$ cat config.mk
export PLATFORM = asap7
export DESIGN_NAME = hazard_forwarding_unit_flat
export DESIGN_NICKNAME = d
export VERILOG_FILES = /design/src/rtl/hazard_forwarding_unit_if.sv /design/src/rtl/hazard_forwarding_unit.sv /design/src/flat_wrapper.sv
export SDC_FILE = /design/constraint.sdc
export NUM_CORES = 1
export LEC_CHECK = 0
export ABC_AREA = 1
export BUFFER_PORTS_ARGS = -buffer_cell BUFx2_ASAP7_75t_R
export CELL_PAD_IN_SITES_DETAIL_PLACEMENT = 0
export CELL_PAD_IN_SITES_GLOBAL_PLACEMENT = 1
export CORE_ASPECT_RATIO = 0.9
export CORE_MARGIN = 1
export CORE_UTILIZATION = 42
export CORNER = TC
export CTS_CLUSTER_DIAMETER = 10
export DETAILED_ROUTE_END_ITERATION = 8
export PLACE_DENSITY_LB_ADDON = 0.1
export SLEW_MARGIN = 0
export SYNTH_ARGS = -nofsm -noshare
export SYNTH_HDL_FRONTEND = slang
export SYNTH_SLANG_ARGS = --single-unit
$ cat constraint.sdc
# times in ps, capacitances in fF
create_clock -name clk -period 595 [get_ports clk]
set_clock_uncertainty 15 [all_clocks]
set_input_delay 178.5 -clock clk [delete_from_list [all_inputs] [get_ports clk]]
set_output_delay 178.5 -clock clk [all_outputs]
set_load 3 [all_outputs]
$ cat src/rtl/hazard_forwarding_unit_if.sv
// Pipeline-to-hazard-unit bundle: register ids, write enables,
// branch/annul/RAM status in; forwarding selects and pipeline controls out.
interface hazard_forwarding_unit_if;
  logic [4:0]  ID_RS1;
  logic [4:0]  ID_RS2;
  logic        ID_Use_RS1;
  logic        ID_Use_RS2;
  logic [4:0]  EX_RD;
  logic        EX_RF_Enable;
  logic        EX_Load_Instr;
  logic [4:0]  MEM_RD;
  logic        MEM_RF_Enable;
  logic [4:0]  WB_RD;
  logic        WB_RF_Enable;
  logic        EX_Branch_Taken;
  logic        EX_Annul_Delay;
  logic        MEM_RAM_Enable;
  logic        RAM_Ready;
  logic [1:0]  FWD_A;
  logic [1:0]  FWD_B;
  logic        Front_Enable;
  logic        Back_Enable;
  logic        CU_Nop_Select;
  logic        IF_ID_Clear;
  logic        Branch_Select;
  logic        Mem_Fault;
  logic [15:0] Stall_Count;

  modport master (
    output ID_RS1, ID_RS2, ID_Use_RS1, ID_Use_RS2,
    output EX_RD, EX_RF_Enable, EX_Load_Instr,
    output MEM_RD, MEM_RF_Enable, WB_RD, WB_RF_Enable,
    output EX_Branch_Taken, EX_Annul_Delay,
    output MEM_RAM_Enable, RAM_Ready,
    input  FWD_A, FWD_B, Front_Enable, Back_Enable,
    input  CU_Nop_Select, IF_ID_Clear, Branch_Select,
    input  Mem_Fault, Stall_Count
  );

  modport slave (
    input  ID_RS1, ID_RS2, ID_Use_RS1, ID_Use_RS2,
    input  EX_RD, EX_RF_Enable, EX_Load_Instr,
    input  MEM_RD, MEM_RF_Enable, WB_RD, WB_RF_Enable,
    input  EX_Branch_Taken, EX_Annul_Delay,
    input  MEM_RAM_Enable, RAM_Ready,
    output FWD_A, FWD_B, Front_Enable, Back_Enable,
    output CU_Nop_Select, IF_ID_Clear, Branch_Select,
    output Mem_Fault, Stall_Count
  );
endinterface

$ cat src/rtl/hazard_forwarding_unit.sv
// Operand forwarding, load-use bubble, branch flush and data-RAM
// wait/timeout freeze for a 5-stage pipeline.
module hazard_forwarding_unit (
  input  logic clk,
  input  logic reset,
  hazard_forwarding_unit_if.slave hif
);

  typedef enum logic [1:0] {
    RUN      = 2'd0,
    MEM_WAIT = 2'd1,
    FAULT    = 2'd2
  } state_t;

  state_t      state_q;
  state_t      state_d;
  logic [3:0]  wait_q;
  logic [3:0]  wait_d;
  logic [15:0] stall_q;
  logic        fault_q;

  logic        frozen;
  logic        load_use;
  logic [1:0]  fwd_a_raw;
  logic [1:0]  fwd_b_raw;
  logic [1:0]  fwd_a;
  logic [1:0]  fwd_b;
  logic        front_en;
  logic        back_en;
  logic        nop_sel;
  logic        ifid_clr;
  logic        br_sel;

  function automatic logic [1:0] fwd_sel(
    input logic       use_rs,
    input logic [4:0] rs,
    input logic [4:0] ex_rd,
    input logic       ex_we,
    input logic [4:0] mem_rd,
    input logic       mem_we,
    input logic [4:0] wb_rd,
    input logic       wb_we
  );
    logic live;
    logic ex_hit;
    logic mem_hit;
    logic wb_hit;
    logic [1:0] sel;
    // r0 is hardwired zero, so it is never a forwarding source
    live    = use_rs && (rs != 5'd0);
    ex_hit  = live && ex_we && (ex_rd == rs);
    mem_hit = live && mem_we && (mem_rd == rs) && !ex_hit;
    wb_hit  = live && wb_we && (wb_rd == rs) && !ex_hit && !mem_hit;
    sel = 2'b00;
    unique case (1'b1)
      ex_hit:  sel = 2'b01;
      mem_hit: sel = 2'b10;
      wb_hit:  sel = 2'b11;
      default: sel = 2'b00;
    endcase
    return sel;
  endfunction

  assign fwd_a_raw = fwd_sel(
    hif.ID_Use_RS1, hif.ID_RS1,
    hif.EX_RD, hif.EX_RF_Enable,
    hif.MEM_RD, hif.MEM_RF_Enable,
    hif.WB_RD, hif.WB_RF_Enable
  );

  assign fwd_b_raw = fwd_sel(
    hif.ID_Use_RS2, hif.ID_RS2,
    hif.EX_RD, hif.EX_RF_Enable,
    hif.MEM_RD, hif.MEM_RF_Enable,
    hif.WB_RD, hif.WB_RF_Enable
  );

  assign load_use = hif.EX_Load_Instr &&
                    ((fwd_a_raw == 2'b01) || (fwd_b_raw == 2'b01));

  always_comb begin
    state_d = state_q;
    wait_d  = wait_q;
    frozen  = 1'b0;
    unique case (state_q)
      RUN: begin
        if (hif.MEM_RAM_Enable && !hif.RAM_Ready) begin
          frozen  = 1'b1;
          state_d = MEM_WAIT;
          wait_d  = 4'd1;
        end
      end
      MEM_WAIT: begin
        if (hif.RAM_Ready) begin
          state_d = RUN;
          wait_d  = 4'd0;
        end else begin
          frozen = 1'b1;
          // wait_q counts frozen cycles already spent; 16 is the limit
          if (wait_q == 4'd15) begin
            state_d = FAULT;
          end else begin
            wait_d = wait_q + 4'd1;
          end
        end
      end
      FAULT: begin
        frozen = 1'b1;
      end
      default: begin
        state_d = RUN;
        wait_d  = 4'd0;
      end
    endcase
  end

  always_comb begin
    fwd_a    = fwd_a_raw;
    fwd_b    = fwd_b_raw;
    front_en = 1'b1;
    back_en  = 1'b1;
    nop_sel  = 1'b0;
    ifid_clr = 1'b0;
    br_sel   = 1'b0;
    // freeze wins over branch and load-use; the frozen
    // pipeline registers keep those conditions for later
    if (reset) begin
      fwd_a    = 2'b00;
      fwd_b    = 2'b00;
      front_en = 1'b0;
      back_en  = 1'b0;
    end else if (frozen) begin
      front_en = 1'b0;
      back_en  = 1'b0;
    end else if (hif.EX_Branch_Taken) begin
      br_sel   = 1'b1;
      ifid_clr = 1'b1;
      nop_sel  = hif.EX_Annul_Delay;
    end else if (load_use) begin
      front_en = 1'b0;
      nop_sel  = 1'b1;
    end else begin
      nop_sel  = hif.EX_Annul_Delay;
    end
  end

  always_ff @(posedge clk) begin
    if (reset) begin
      state_q <= RUN;
      wait_q  <= 4'd0;
      stall_q <= 16'd0;
      fault_q <= 1'b0;
    end else begin
      state_q <= state_d;
      wait_q  <= wait_d;
      if (!front_en && (stall_q != 16'hFFFF)) begin
        stall_q <= stall_q + 16'd1;
      end
      if (state_d == FAULT) begin
        fault_q <= 1'b1;
      end
    end
  end

  assign hif.FWD_A         = fwd_a;
  assign hif.FWD_B         = fwd_b;
  assign hif.Front_Enable  = front_en;
  assign hif.Back_Enable   = back_en;
  assign hif.CU_Nop_Select = nop_sel;
  assign hif.IF_ID_Clear   = ifid_clr;
  assign hif.Branch_Select = br_sel;
  assign hif.Mem_Fault     = fault_q;
  assign hif.Stall_Count   = stall_q;

endmodule

$ cat src/flat_wrapper.sv
// flat-port wrapper written by rule: the top's interface ports become plain ports
module hazard_forwarding_unit_flat 
  (clk, reset, hif_ID_RS1, hif_ID_RS2, hif_ID_Use_RS1, hif_ID_Use_RS2, hif_EX_RD, hif_EX_RF_Enable, hif_EX_Load_Instr, hif_MEM_RD, hif_MEM_RF_Enable, hif_WB_RD, hif_WB_RF_Enable, hif_EX_Branch_Taken, hif_EX_Annul_Delay, hif_MEM_RAM_Enable, hif_RAM_Ready, hif_FWD_A, hif_FWD_B, hif_Front_Enable, hif_Back_Enable, hif_CU_Nop_Select, hif_IF_ID_Clear, hif_Branch_Select, hif_Mem_Fault, hif_Stall_Count);
  hazard_forwarding_unit_if hif_i ();
  input  logic clk;
  input  logic reset;
  input wire logic [$bits(hif_i.ID_RS1)-1:0] hif_ID_RS1;
  input wire logic [$bits(hif_i.ID_RS2)-1:0] hif_ID_RS2;
  input wire logic [$bits(hif_i.ID_Use_RS1)-1:0] hif_ID_Use_RS1;
  input wire logic [$bits(hif_i.ID_Use_RS2)-1:0] hif_ID_Use_RS2;
  input wire logic [$bits(hif_i.EX_RD)-1:0] hif_EX_RD;
  input wire logic [$bits(hif_i.EX_RF_Enable)-1:0] hif_EX_RF_Enable;
  input wire logic [$bits(hif_i.EX_Load_Instr)-1:0] hif_EX_Load_Instr;
  input wire logic [$bits(hif_i.MEM_RD)-1:0] hif_MEM_RD;
  input wire logic [$bits(hif_i.MEM_RF_Enable)-1:0] hif_MEM_RF_Enable;
  input wire logic [$bits(hif_i.WB_RD)-1:0] hif_WB_RD;
  input wire logic [$bits(hif_i.WB_RF_Enable)-1:0] hif_WB_RF_Enable;
  input wire logic [$bits(hif_i.EX_Branch_Taken)-1:0] hif_EX_Branch_Taken;
  input wire logic [$bits(hif_i.EX_Annul_Delay)-1:0] hif_EX_Annul_Delay;
  input wire logic [$bits(hif_i.MEM_RAM_Enable)-1:0] hif_MEM_RAM_Enable;
  input wire logic [$bits(hif_i.RAM_Ready)-1:0] hif_RAM_Ready;
  output wire logic [$bits(hif_i.FWD_A)-1:0] hif_FWD_A;
  output wire logic [$bits(hif_i.FWD_B)-1:0] hif_FWD_B;
  output wire logic [$bits(hif_i.Front_Enable)-1:0] hif_Front_Enable;
  output wire logic [$bits(hif_i.Back_Enable)-1:0] hif_Back_Enable;
  output wire logic [$bits(hif_i.CU_Nop_Select)-1:0] hif_CU_Nop_Select;
  output wire logic [$bits(hif_i.IF_ID_Clear)-1:0] hif_IF_ID_Clear;
  output wire logic [$bits(hif_i.Branch_Select)-1:0] hif_Branch_Select;
  output wire logic [$bits(hif_i.Mem_Fault)-1:0] hif_Mem_Fault;
  output wire logic [$bits(hif_i.Stall_Count)-1:0] hif_Stall_Count;
  assign hif_i.ID_RS1 = hif_ID_RS1;
  assign hif_i.ID_RS2 = hif_ID_RS2;
  assign hif_i.ID_Use_RS1 = hif_ID_Use_RS1;
  assign hif_i.ID_Use_RS2 = hif_ID_Use_RS2;
  assign hif_i.EX_RD = hif_EX_RD;
  assign hif_i.EX_RF_Enable = hif_EX_RF_Enable;
  assign hif_i.EX_Load_Instr = hif_EX_Load_Instr;
  assign hif_i.MEM_RD = hif_MEM_RD;
  assign hif_i.MEM_RF_Enable = hif_MEM_RF_Enable;
  assign hif_i.WB_RD = hif_WB_RD;
  assign hif_i.WB_RF_Enable = hif_WB_RF_Enable;
  assign hif_i.EX_Branch_Taken = hif_EX_Branch_Taken;
  assign hif_i.EX_Annul_Delay = hif_EX_Annul_Delay;
  assign hif_i.MEM_RAM_Enable = hif_MEM_RAM_Enable;
  assign hif_i.RAM_Ready = hif_RAM_Ready;
  assign hif_FWD_A = hif_i.FWD_A;
  assign hif_FWD_B = hif_i.FWD_B;
  assign hif_Front_Enable = hif_i.Front_Enable;
  assign hif_Back_Enable = hif_i.Back_Enable;
  assign hif_CU_Nop_Select = hif_i.CU_Nop_Select;
  assign hif_IF_ID_Clear = hif_i.IF_ID_Clear;
  assign hif_Branch_Select = hif_i.Branch_Select;
  assign hif_Mem_Fault = hif_i.Mem_Fault;
  assign hif_Stall_Count = hif_i.Stall_Count;
  hazard_forwarding_unit u_core (.clk(clk), .reset(reset), .hif(hif_i));
endmodule
==> results of run 1 <==
routing by layer:
metal	GRT usage, %	up-vias
M6	0	0
M7	0	-
M2	16.2	1356
M4	3.13	35
M1	-	1036
M3	12.0	106
M5	1.49	0
kinds of logic (layout without fill, tap and decap cells):
family	Yosys count	after routing	share of synthesized area, %
flip-flops	23	23	19.6
AND/OR/NAND/NOR	103	103	29.4
AO/OA/AOI/OAI	64	64	20.9
XOR/XNOR	44	44	20.6
buffers and inverters	61	120	9.53
cell usage in the layout, fill, tap and decap left out, drive strengths merged, types with 2 or more instances in the layout:
master	n
BUF	70
INV	50
NOR2	38
NAND2	30
XOR2	27
AOI21	25
DFFHQN	23
OAI21	21
XNOR2	17
AND2	12
OA21	10
AND3	8
AO21	6
NAND3	6
AND5	3
NOR3	3
OR3	2
layout make-up:
class | count | area, µm²
Sequential cell | 23 | 6.71
Inverter | 50 | 2.19
Clock buffer | 4 | 0.423
Tap cell | 62 | 1.81
Timing Repair Buffer | 66 | 4.87
Fill cell | 493 | 38.8
Multi-Input combinational cell | 211 | 24.3
worst max-delay path by stage:
stage | depth (start not counted) | endpoint | start
floorplan | 8 | hif_Front_Enable | hif_ID_RS1[4]
global placement | 9 | hif_FWD_B[1] | hif_ID_RS2[4]
detailed placement | 9 | hif_FWD_B[1] | hif_ID_RS2[4]
CTS | 9 | hif_FWD_B[1] | hif_ID_RS2[4]
global route | 10 | hif_FWD_B[0] | hif_ID_RS2[4]
finish | 9 | hif_FWD_B[1] | hif_ID_RS2[4]
sequential cells by signal (all words and copies together) (netlist names):
signal                  flops
u_core.state_q              2
u_core.hif.Stall_Count     16
u_core.hif.Mem_Fault        1
u_core.wait_q               4
worst reg2reg max path, stage by stage, from the launching register on:
cell      delay (ps)
DFFHQNx1          80
NOR2x2            32
NAND3x2           30
NOR3x2            32
AND3x1            31
AOI21x1           76
NAND2x1           25
AOI21x1           16
per-stage QoR:
step / area [µm²] / total power, mW / hold slack (ps) / std cells / worst slack [ps]
final: 40.3 / 0.114 / 40.4 / 416 / 25.8
after global placement: 39.9 / 0.0890 / 42.1 / 412 / 27.9
after floorplan: 34.3 / 0.0796 / 39.1 / 295 / 35.5
after detailed placement: 39.9 / 0.0889 / 42.1 / 412 / 25.6
after global routing: 40.3 / 0.118 / 43.4 / 416 / 16.7
after CTS: 40.3 / 0.115 / 40.3 / 416 / 25.3
power by group through the flow:
stage	Combinational [mW]	Clock (mW)	Sequential [mW]
6_report	0.0389	0.0271	0.0477
5_1_grt	0.0408	0.0291	0.0477
4_1_cts	0.0392	0.0277	0.0477
3_5_place_dp	0.0391	0	0.0498
3_3_place_gp	0.0392	0	0.0498
2_1_floorplan	0.0299	0	0.0497
==> impl_metrics.py, run 1 <==
metrics = {
    "cells_and_area": {
        "num-nets-final": 392,
        "drive_gt1_share_pct": 39.3,
        "final_util_pct": 50.9,
        "diodes": 0,
        "syn2layout_area_growth_pct": 17.6,
    },
    "route": {
        "route.detailed.drc": 0,
        "wl_m3_um": 280,
        "drt-wirelength-per-cell_um": 1.57,
        "ant_nets": 0,
        "drt-m2-wl_um": 294,
        "wl_m4_um": 56,
        "top_layer": "M5",
        "via_per_inst": 6.09,
        "vias": 2533,
        "firstDrtPassIters": 2,
        "drt_iter0_drc": 23,
        "wirelength_um": 652,
    },
    "sta": {
        "rsz0062_at_grt": "false",
        "min_period_ps": 569,
        "worst_slew_pin_slew_ps": 155,
        "hold_viol": 0,
        "slew_headroom_pct": 51.5,
        "layout_worst_path_cycle_share_pct": 95.7,
        "setup_tns_ps": 0,
        "fmaxAchievable_ghz": 1.76,
        "finalSetupViolCount": 0,
        "report.final.slew_viol_count": 0,
    },
    "logic_synthesis": {
        "netlist_instances": 295,
        "synth_flop_cell": "DFFHQNx1",
        "ys_ff_latch": 23,
        "avgSynthCellArea_um2": 0.116,
        "yosysMostFrequentCell": "INVx1",
        "synth_top_area_share_pct": 19.6,
        "synthArstFlopShare_pct": 0,
        "ys_seq_area_share_pct": 19.6,
        "synth_area_leader_cell": "DFFHQNx1",
        "synthTopCellsByArea": "DFFHQNx1, XOR2x2, NOR2x1",
        "syn_area_um2": 34.3,
        "post_synth_num_cell_types": 25,
        "yosysWarnings": 1,
        "synthTopCellsByCount": "INVx1, NOR2x1, NAND2x1",
        "syn-num-nets": 332,
    },
    "clock_tree": {
        "cts_buffers": 3,
        "clock_path_buffers": 2,
        "clk_latency_ps": 51,
        "root_buffer": "BUFx2",
        "clkSinkCount": 23,
        "clkSlewWorstSetupHoldPaths_ps": 39,
        "cts-resized-gates": 0,
        "postCtsSetupBuffers": 0,
        "htreeDepth": 1,
        "holdBufCountCts": 0,
        "cts_tree": "built",
    },
    "critical_path": {
        "start_kind": "primary input",
        "r2r_slack_ps": 241,
        "worst-setup-path-type": "primary input to output pin",
        "r2r_end": "u_core.hif.Stall_Count[11]",
        "worstReg2RegStart": "u_core.hif.Stall_Count[0]",
        "worst_ep_arrival_time_ps": 376,
        "crit_required_ps": 402,
        "cp_top_family": "simple AND/OR/NAND/NOR gates",
        "slowest_stage": "AND4x1",
        "r2r_cells": 7,
        "crit_chain": "BUFx2 > INVx1 > AND2x2 > OR3x1 > INVx1 > AND4x1 > AND2x2 > OA21x2 > BUFx2",
        "critPathMaxFanout": 5,
        "cp_num_buf_inv": 4,
        "end_kind": "output pin",
        "max_stage_delay_ps": 32,
    },
    "grt": {
        "overflow": 0,
        "grt_pass1_vias": 2412,
        "grt_usage_pct": 6.73,
        "grt_start_max_net_pins": 21,
        "grt_pass1_wl_mm": 1.06,
    },
    "power_and_ir_drop": {
        "vdd_ir_drop_max_mv": 1.07,
        "switching_power_mw": 0.0362,
        "p_clk_share_pct": 23.8,
        "combinationalPowerShare_pct": 34.2,
        "p_leak_nw": 33.7,
        "internal-power_mw": 0.0774,
        "p_seq_share_pct": 42.0,
        "power_switching_share_pct": 31.8,
        "p_per_area_nw_per_um2": 2820,
    },
    "floorplan": {
        "die-area_um2": 122,
        "die_w_um": 11.5,
        "row_count": 31,
        "dieHeight_um": 10.6,
        "pin_count": 63,
        "coreArea_um2": 79.1,
        "start_util_pct": 43.3,
    },
    "placement": {
        "portBuffers": 62,
        "routabilityCongestion": 0.534,
        "dp_hpwl_um": 543,
    },
    "run_status": {
        "status": "finished clean",
    },
    "hold_path": {
        "holdPathStages": 1,
        "hold_path_class": "flop to flop",
        "min_from": "u_core.wait_q[0]",
        "hold_end": "u_core.wait_q[0]",
    },
    "run": {
        "maxCapViolations": 0,
    },
}
(Power assumes the default switching activity.)
==> run 2, diff against run 1 <==
--- a/config.mk
+++ b/config.mk
@@ -5,13 +5,12 @@
 export SDC_FILE = /design/constraint.sdc
 export NUM_CORES = 1
 export LEC_CHECK = 0
-export ABC_AREA = 1
 export BUFFER_PORTS_ARGS = -buffer_cell BUFx2_ASAP7_75t_R
 export CELL_PAD_IN_SITES_DETAIL_PLACEMENT = 0
 export CELL_PAD_IN_SITES_GLOBAL_PLACEMENT = 1
 export CORE_ASPECT_RATIO = 0.9
 export CORE_MARGIN = 1
-export CORE_UTILIZATION = 42
+export CORE_UTILIZATION = 41
 export CORNER = TC
 export CTS_CLUSTER_DIAMETER = 10
 export DETAILED_ROUTE_END_ITERATION = 8
==> impl_metrics.py, run 2 <==
metrics = {
    "critical_path": {
        "start_kind": "primary input",
        "r2r_cells": 5,
        "critPathMaxFanout": 4,
        "max_stage_delay_ps": 37,
        "cp_num_buf_inv": 2,
        "slowest_stage": "AND4x1",
        "r2r_end": "u_core.hif.Stall_Count[4]",
        "r2r_slack_ps": 189,
        "crit_chain": "BUFx2 > XNOR2x2 > AND4x1 > AND3x1 > OA21x2 > OA21x2 > BUFx2",
        "end_kind": "output pin",
        "worstReg2RegStart": "u_core.hif.Stall_Count[2]",
        "worst_ep_arrival_time_ps": 378,
        "cp_top_family": "simple AND/OR/NAND/NOR gates",
        "crit_required_ps": 402,
        "worst-setup-path-type": "primary input to output pin",
    },
    "sta": {
        "layout_worst_path_cycle_share_pct": 96.1,
        "setup_tns_ps": 0,
        "min_period_ps": 572,
        "slew_headroom_pct": 60.5,
        "worst_slew_pin_slew_ps": 126,
        "report.final.slew_viol_count": 0,
        "rsz0062_at_grt": "false",
        "fmaxAchievable_ghz": 1.75,
        "hold_viol": 0,
        "finalSetupViolCount": 0,
    },
    "logic_synthesis": {
        "synthTopCellsByCount": "XNOR2x2, INVx1, DFFHQNx1",
        "ys_seq_area_share_pct": 21.7,
        "ys_ff_latch": 23,
        "avgSynthCellArea_um2": 0.120,
        "netlist_instances": 257,
        "syn_area_um2": 30.9,
        "syn-num-nets": 294,
        "post_synth_num_cell_types": 31,
        "synth_area_leader_cell": "DFFHQNx1",
        "yosysMostFrequentCell": "XNOR2x2",
        "synth_flop_cell": "DFFHQNx1",
        "synthArstFlopShare_pct": 0,
        "synthTopCellsByArea": "DFFHQNx1, XNOR2x2, AND4x1",
        "yosysWarnings": 1,
        "synth_top_area_share_pct": 21.7,
    },
    "power_and_ir_drop": {
        "vdd_ir_drop_max_mv": 0.694,
        "p_per_area_nw_per_um2": 2650,
        "p_leak_nw": 32.5,
    },
    "floorplan": {
        "dieHeight_um": 10.2,
        "coreArea_um2": 73.5,
        "pin_count": 63,
        "row_count": 30,
        "die-area_um2": 114,
        "die_w_um": 11.1,
        "start_util_pct": 42.0,
    },
    "clock_tree": {
        "clock_path_buffers": 2,
        "cts-resized-gates": 0,
        "root_buffer": "BUFx2",
        "cts_buffers": 3,
        "postCtsSetupBuffers": 0,
        "clk_latency_ps": 50,
        "htreeDepth": 1,
        "clkSlewWorstSetupHoldPaths_ps": 39,
        "cts_tree": "built",
        "clkSinkCount": 23,
        "holdBufCountCts": 0,
    },
    "placement": {
        "dp_hpwl_um": 550,
        "portBuffers": 62,
        "routabilityCongestion": 0.536,
    },
    "run": {
        "maxCapViolations": 0,
    },
    "cells_and_area": {
        "regArea_um2": 6.71,
        "diodes": 0,
        "drive_gt1_share_pct": 45.9,
        "multi_input_area_um2": 21.8,
        "num-nets-final": 356,
        "largest_reg_flops": 16,
        "final_common_cell": "BUFx2",
        "syn2layout_area_growth_pct": 19.4,
        "final_cell_mix": "BUFx2, XNOR2x2, INVx1",
        "n_fill_cell": 453,
        "final_util_pct": 50.2,
    },
    "grt": {
        "overflow": 0,
        "grt_usage_pct": 7.39,
        "grt_start_max_net_pins": 19,
        "grt_pass1_wl_mm": 1.09,
        "grt_pass1_vias": 2493,
    },
    "route": {
        "drt-m2-wl_um": 275,
        "vias": 2467,
        "drt-wirelength-per-cell_um": 1.75,
        "drt_iter0_drc": 23,
        "route.detailed.drc": 0,
        "via_per_inst": 6.53,
        "wirelength_um": 663,
        "ant_nets": 0,
        "firstDrtPassIters": 4,
        "wl_m3_um": 289,
        "wl_m4_um": 63,
    },
    "hold_path": {
        "min_from": "u_core.wait_q[3]",
        "hold_end": "u_core.wait_q[3]",
        "holdPathStages": 1,
        "hold_path_class": "flop to flop",
    },
    "run_status": {
        "status": "finished clean",
    },
}
==> run 2: cell count changes after synthesis, moves of 10 or more <==
cell     before  now
OR3x1         2   12
AND4x1        1   18
NOR2x1       37   12
OAI21x1      21    5
AOI21x1      25    7
INVx1        50   30
XOR2x2       27    0
NAND2x1      30   10
XNOR2x2      17   31
==> run 2: per-stage QoR <==
stage	worst slack (ps)	power [mW]	hold slack, ps	area (µm²)	instances
2_1_floorplan	56.0	0.0694	35.5	30.9	257
3_3_place_gp	24.6	0.0791	37.7	36.6	374
3_5_place_dp	22.7	0.0791	37.3	36.6	374
4_1_cts	22.6	0.0983	36.3	36.9	378
5_1_grt	17.5	0.101	39.5	36.9	378
6_report	23.1	0.0978	36.4	36.9	378
==> run 2: cells by family (layout without fill, tap and decap cells) <==
group	count (synthesis)	count (layout)	synth area share, %
AOI/OAI and AO/OA	53	53	19.9
buffers and inverters	40	101	7.51
xor gates and xnor gates	31	31	16.1
and+or+nand+nor	110	110	34.8
DFF	23	23	21.7
==> run 2: worst register-to-register path, stage by stage, from the launching register on <==
cell and delay, ps:
DFFHQNx1 80, OR5x1 77, OR5x1 101, NAND2x1 65, AO21x1 33, OA211x2 28
==> run 2: layout make-up <==
type | instances | share of cell area [%]
Timing Repair Buffer | 67 | 13.4
Tap cell | 60 | 4.75
Inverter | 30 | 3.56
Sequential cell | 23 | 18.2
Multi-Input combinational cell | 194 | 59.3
Clock buffer | 4 | 0.791
==> run 2: metal layers <==
layer | GRT usage (%) | vias to the layer above | share of wire, %
M6 | 0 | 0 | 0
M1 | - | 1035 | -
M4 | 3.02 | 33 | 9.5
M3 | 14.0 | 123 | 44
M5 | 2.86 | 0 | 5.1
M2 | 16.2 | 1276 | 41
M7 | 0 | - | 0
==> run 2: power breakdown <==
| group | internal, mW | switching, mW | leakage [nW] |
|---|---|---|---|
| Sequential | 0.0463 | 0.000838 | 5.06 |
| Combinational | 0.0162 | 0.0135 | 27.2 |
| Clock | 0.00689 | 0.0141 | 0.273 |
==> run 2: worst max path at each step <==
stage	start	to	slack (ps)	cells past startpoint
4_1_cts	hif_ID_RS1[0]	hif_CU_Nop_Select	23	7
3_3_place_gp	hif_ID_RS1[0]	hif_CU_Nop_Select	25	7
6_report	hif_ID_RS1[0]	hif_CU_Nop_Select	23	7
3_5_place_dp	hif_ID_RS1[0]	hif_CU_Nop_Select	23	7
2_1_floorplan	hif_ID_RS2[0]	hif_CU_Nop_Select	56	5
5_1_grt	hif_ID_RS1[0]	hif_CU_Nop_Select	17	7
==> run 3, diff against run 2 <==
==> constraint.sdc (replaced) <==
# times in ps, capacitances in fF
create_clock -name clk -period 595 [get_ports clk]
set_clock_uncertainty 15 [all_clocks]
set_input_delay 29.75 -clock clk [delete_from_list [all_inputs] [get_ports clk]]
set_output_delay 29.75 -clock clk [all_outputs]
set_load 3 [all_outputs]
==> impl_metrics.py, run 3 (synthesis results as in run 2) <==
metrics = {
    "run_status": {
        "status": "finished clean",
    },
    "cells_and_area": {
        "multi_input_area_um2": 21.8,
        "num-nets-final": 352,
        "final_common_cell": "BUFx2",
        "largest_reg_flops": 16,
        "final_util_pct": 49.7,
        "diodes": 0,
        "regArea_um2": 6.71,
        "n_fill_cell": 422,
        "final_cell_mix": "BUFx2, XNOR2x2, INVx1",
        "drive_gt1_share_pct": 45.2,
        "syn2layout_area_growth_pct": 18.2,
    },
    "clock_tree": {
        "cts_tree": "built",
        "clock_path_buffers": 2,
        "clk_latency_ps": 50,
        "clkSlewWorstSetupHoldPaths_ps": 41,
        "clkSinkCount": 23,
        "htreeDepth": 1,
        "root_buffer": "BUFx2",
        "cts_buffers": 3,
    },
    "critical_path": {
        "crit_chain": "OR5x1 > OR5x1 > NAND2x1 > AO21x1 > OA211x2",
        "worst_ep_arrival_time_ps": 429,
        "r2r_slack_ps": 192,
        "r2r_end": "u_core.hif.Stall_Count[4]",
        "critPathMaxFanout": 18,
        "crit_required_ps": 621,
        "cp_num_buf_inv": 0,
        "endpoint": "u_core.hif.Stall_Count[4]",
        "cp_top_family": "simple AND/OR/NAND/NOR gates",
        "crit_top_cell": "OR5x1",
        "worst-setup-path-type": "flop to flop",
        "max_stage_delay_ps": 100,
        "start_kind": "flop",
        "worstReg2RegStart": "u_core.hif.Stall_Count[2]",
        "end_kind": "flop",
        "crit_path_start": "u_core.hif.Stall_Count[2]",
        "cp.depth": 5,
        "slowest_stage": "OR5x1",
        "r2r_cells": 5,
    },
    "route": {
        "wl_m3_um": 303,
        "drt_iter0_drc": 32,
        "route.detailed.drc": 0,
        "via_per_inst": 6.77,
        "wl_m4_um": 63,
        "firstDrtPassIters": 2,
        "vias": 2532,
        "drt-wirelength-per-cell_um": 1.78,
        "drt-m2-wl_um": 265,
        "ant_nets": 0,
        "wirelength_um": 667,
    },
    "sta": {
        "finalSetupViolCount": 0,
        "report.final.slew_viol_count": 0,
        "slew_headroom_pct": 51.3,
        "min_period_ps": 403,
        "rsz0062_at_grt": "false",
        "fin_ws_ps": 192,
        "layout_worst_path_cycle_share_pct": 67.7,
        "fmaxAchievable_ghz": 2.48,
        "setup_tns_ps": 0,
        "hold_viol": 0,
        "worst_slew_pin_slew_ps": 156,
    },
    "grt": {
        "grt_pass1_wl_mm": 1.07,
        "grt_start_max_net_pins": 21,
        "grt_pass1_vias": 2434,
        "grt_usage_pct": 7.28,
        "overflow": 0,
    },
    "floorplan": {
        "die-area_um2": 114,
        "dieHeight_um": 10.2,
        "coreArea_um2": 73.5,
        "start_util_pct": 42.0,
        "pin_count": 63,
        "die_w_um": 11.1,
        "row_count": 30,
    },
    "power_and_ir_drop": {
        "p_per_area_nw_per_um2": 2680,
        "p_leak_nw": 31.9,
        "vdd_ir_drop_max_mv": 0.686,
    },
    "placement": {
        "routabilityCongestion": 0.540,
        "portBuffers": 62,
        "dp_slack_ps": 196,
        "dp_hpwl_um": 533,
    },
    "run": {
        "maxCapViolations": 0,
    },
    "hold_path": {
        "hold_path_class": "primary input to flop",
    },
}
## run 3: routing by layer
metal  track usage, %  share of wire [%]  vias up
M1                  -                  -     1027
M2               15.5                 40     1347
M3               14.1                 45      125
M4               3.06                9.4       33
M5               2.78                5.2        0
M6                  0                  0        0
M7                  0                  0        -
## run 3: what timing repair did
item / CTS / global route
hold buffers: 1 / 0
hold endpoints to repair: 2 / 0
setup buffers: 0 / 0
endpoints found under the setup margin: 0 / 0
gates resized for setup: 0 / 0
## run 3: how the worst min path moves through the flow
stage	from	to	slack [ps]	cells past startpoint
final	hif_RAM_Ready	u_core.wait_q[3]	5	4
after global placement	u_core.wait_q[3]	u_core.wait_q[3]	37	1
after CTS	hif_RAM_Ready	u_core.wait_q[3]	4	4
after detailed placement	u_core.wait_q[3]	u_core.wait_q[3]	38	1
after floorplan	reset	u_core.hif.Stall_Count[13]	29	2
after global routing	hif_RAM_Ready	u_core.wait_q[3]	6	4
## run 3: worst reg2reg max path, stage delays in order (launching register included)
cell      delay (ps)
DFFHQNx1          80
OR5x1             76
OR5x1            101
NAND2x1           63
AO21x1            32
OA211x2           27
## run 3: per-stage QoR
stage / power [mW] / hold WS [ps] / std cells / area [µm²]
global route: 0.101 / 5.50 / 374 / 36.5
detailed placement: 0.0786 / 38.1 / 369 / 36.1
CTS: 0.0986 / 3.77 / 374 / 36.5
finish: 0.0978 / 5.39 / 374 / 36.5
floorplan: 0.0694 / 28.6 / 257 / 30.9
global placement: 0.0785 / 37.3 / 369 / 36.1
## run 3: final cells by class
type / instances / share of cell area [%]
Multi-Input combinational cell: 194 / 59.8
Tap cell: 60 / 4.79
Clock buffer: 4 / 0.799
Sequential cell: 23 / 18.4
Timing Repair Buffer: 63 / 12.6
Inverter: 30 / 3.60
## run 3: power breakdown
part	switching (mW)	leakage, nW	internal, mW
clock	0.0145	0.273	0.00689
sequential	0.000854	5.06	0.0463
combinational	0.0134	26.6	0.0158
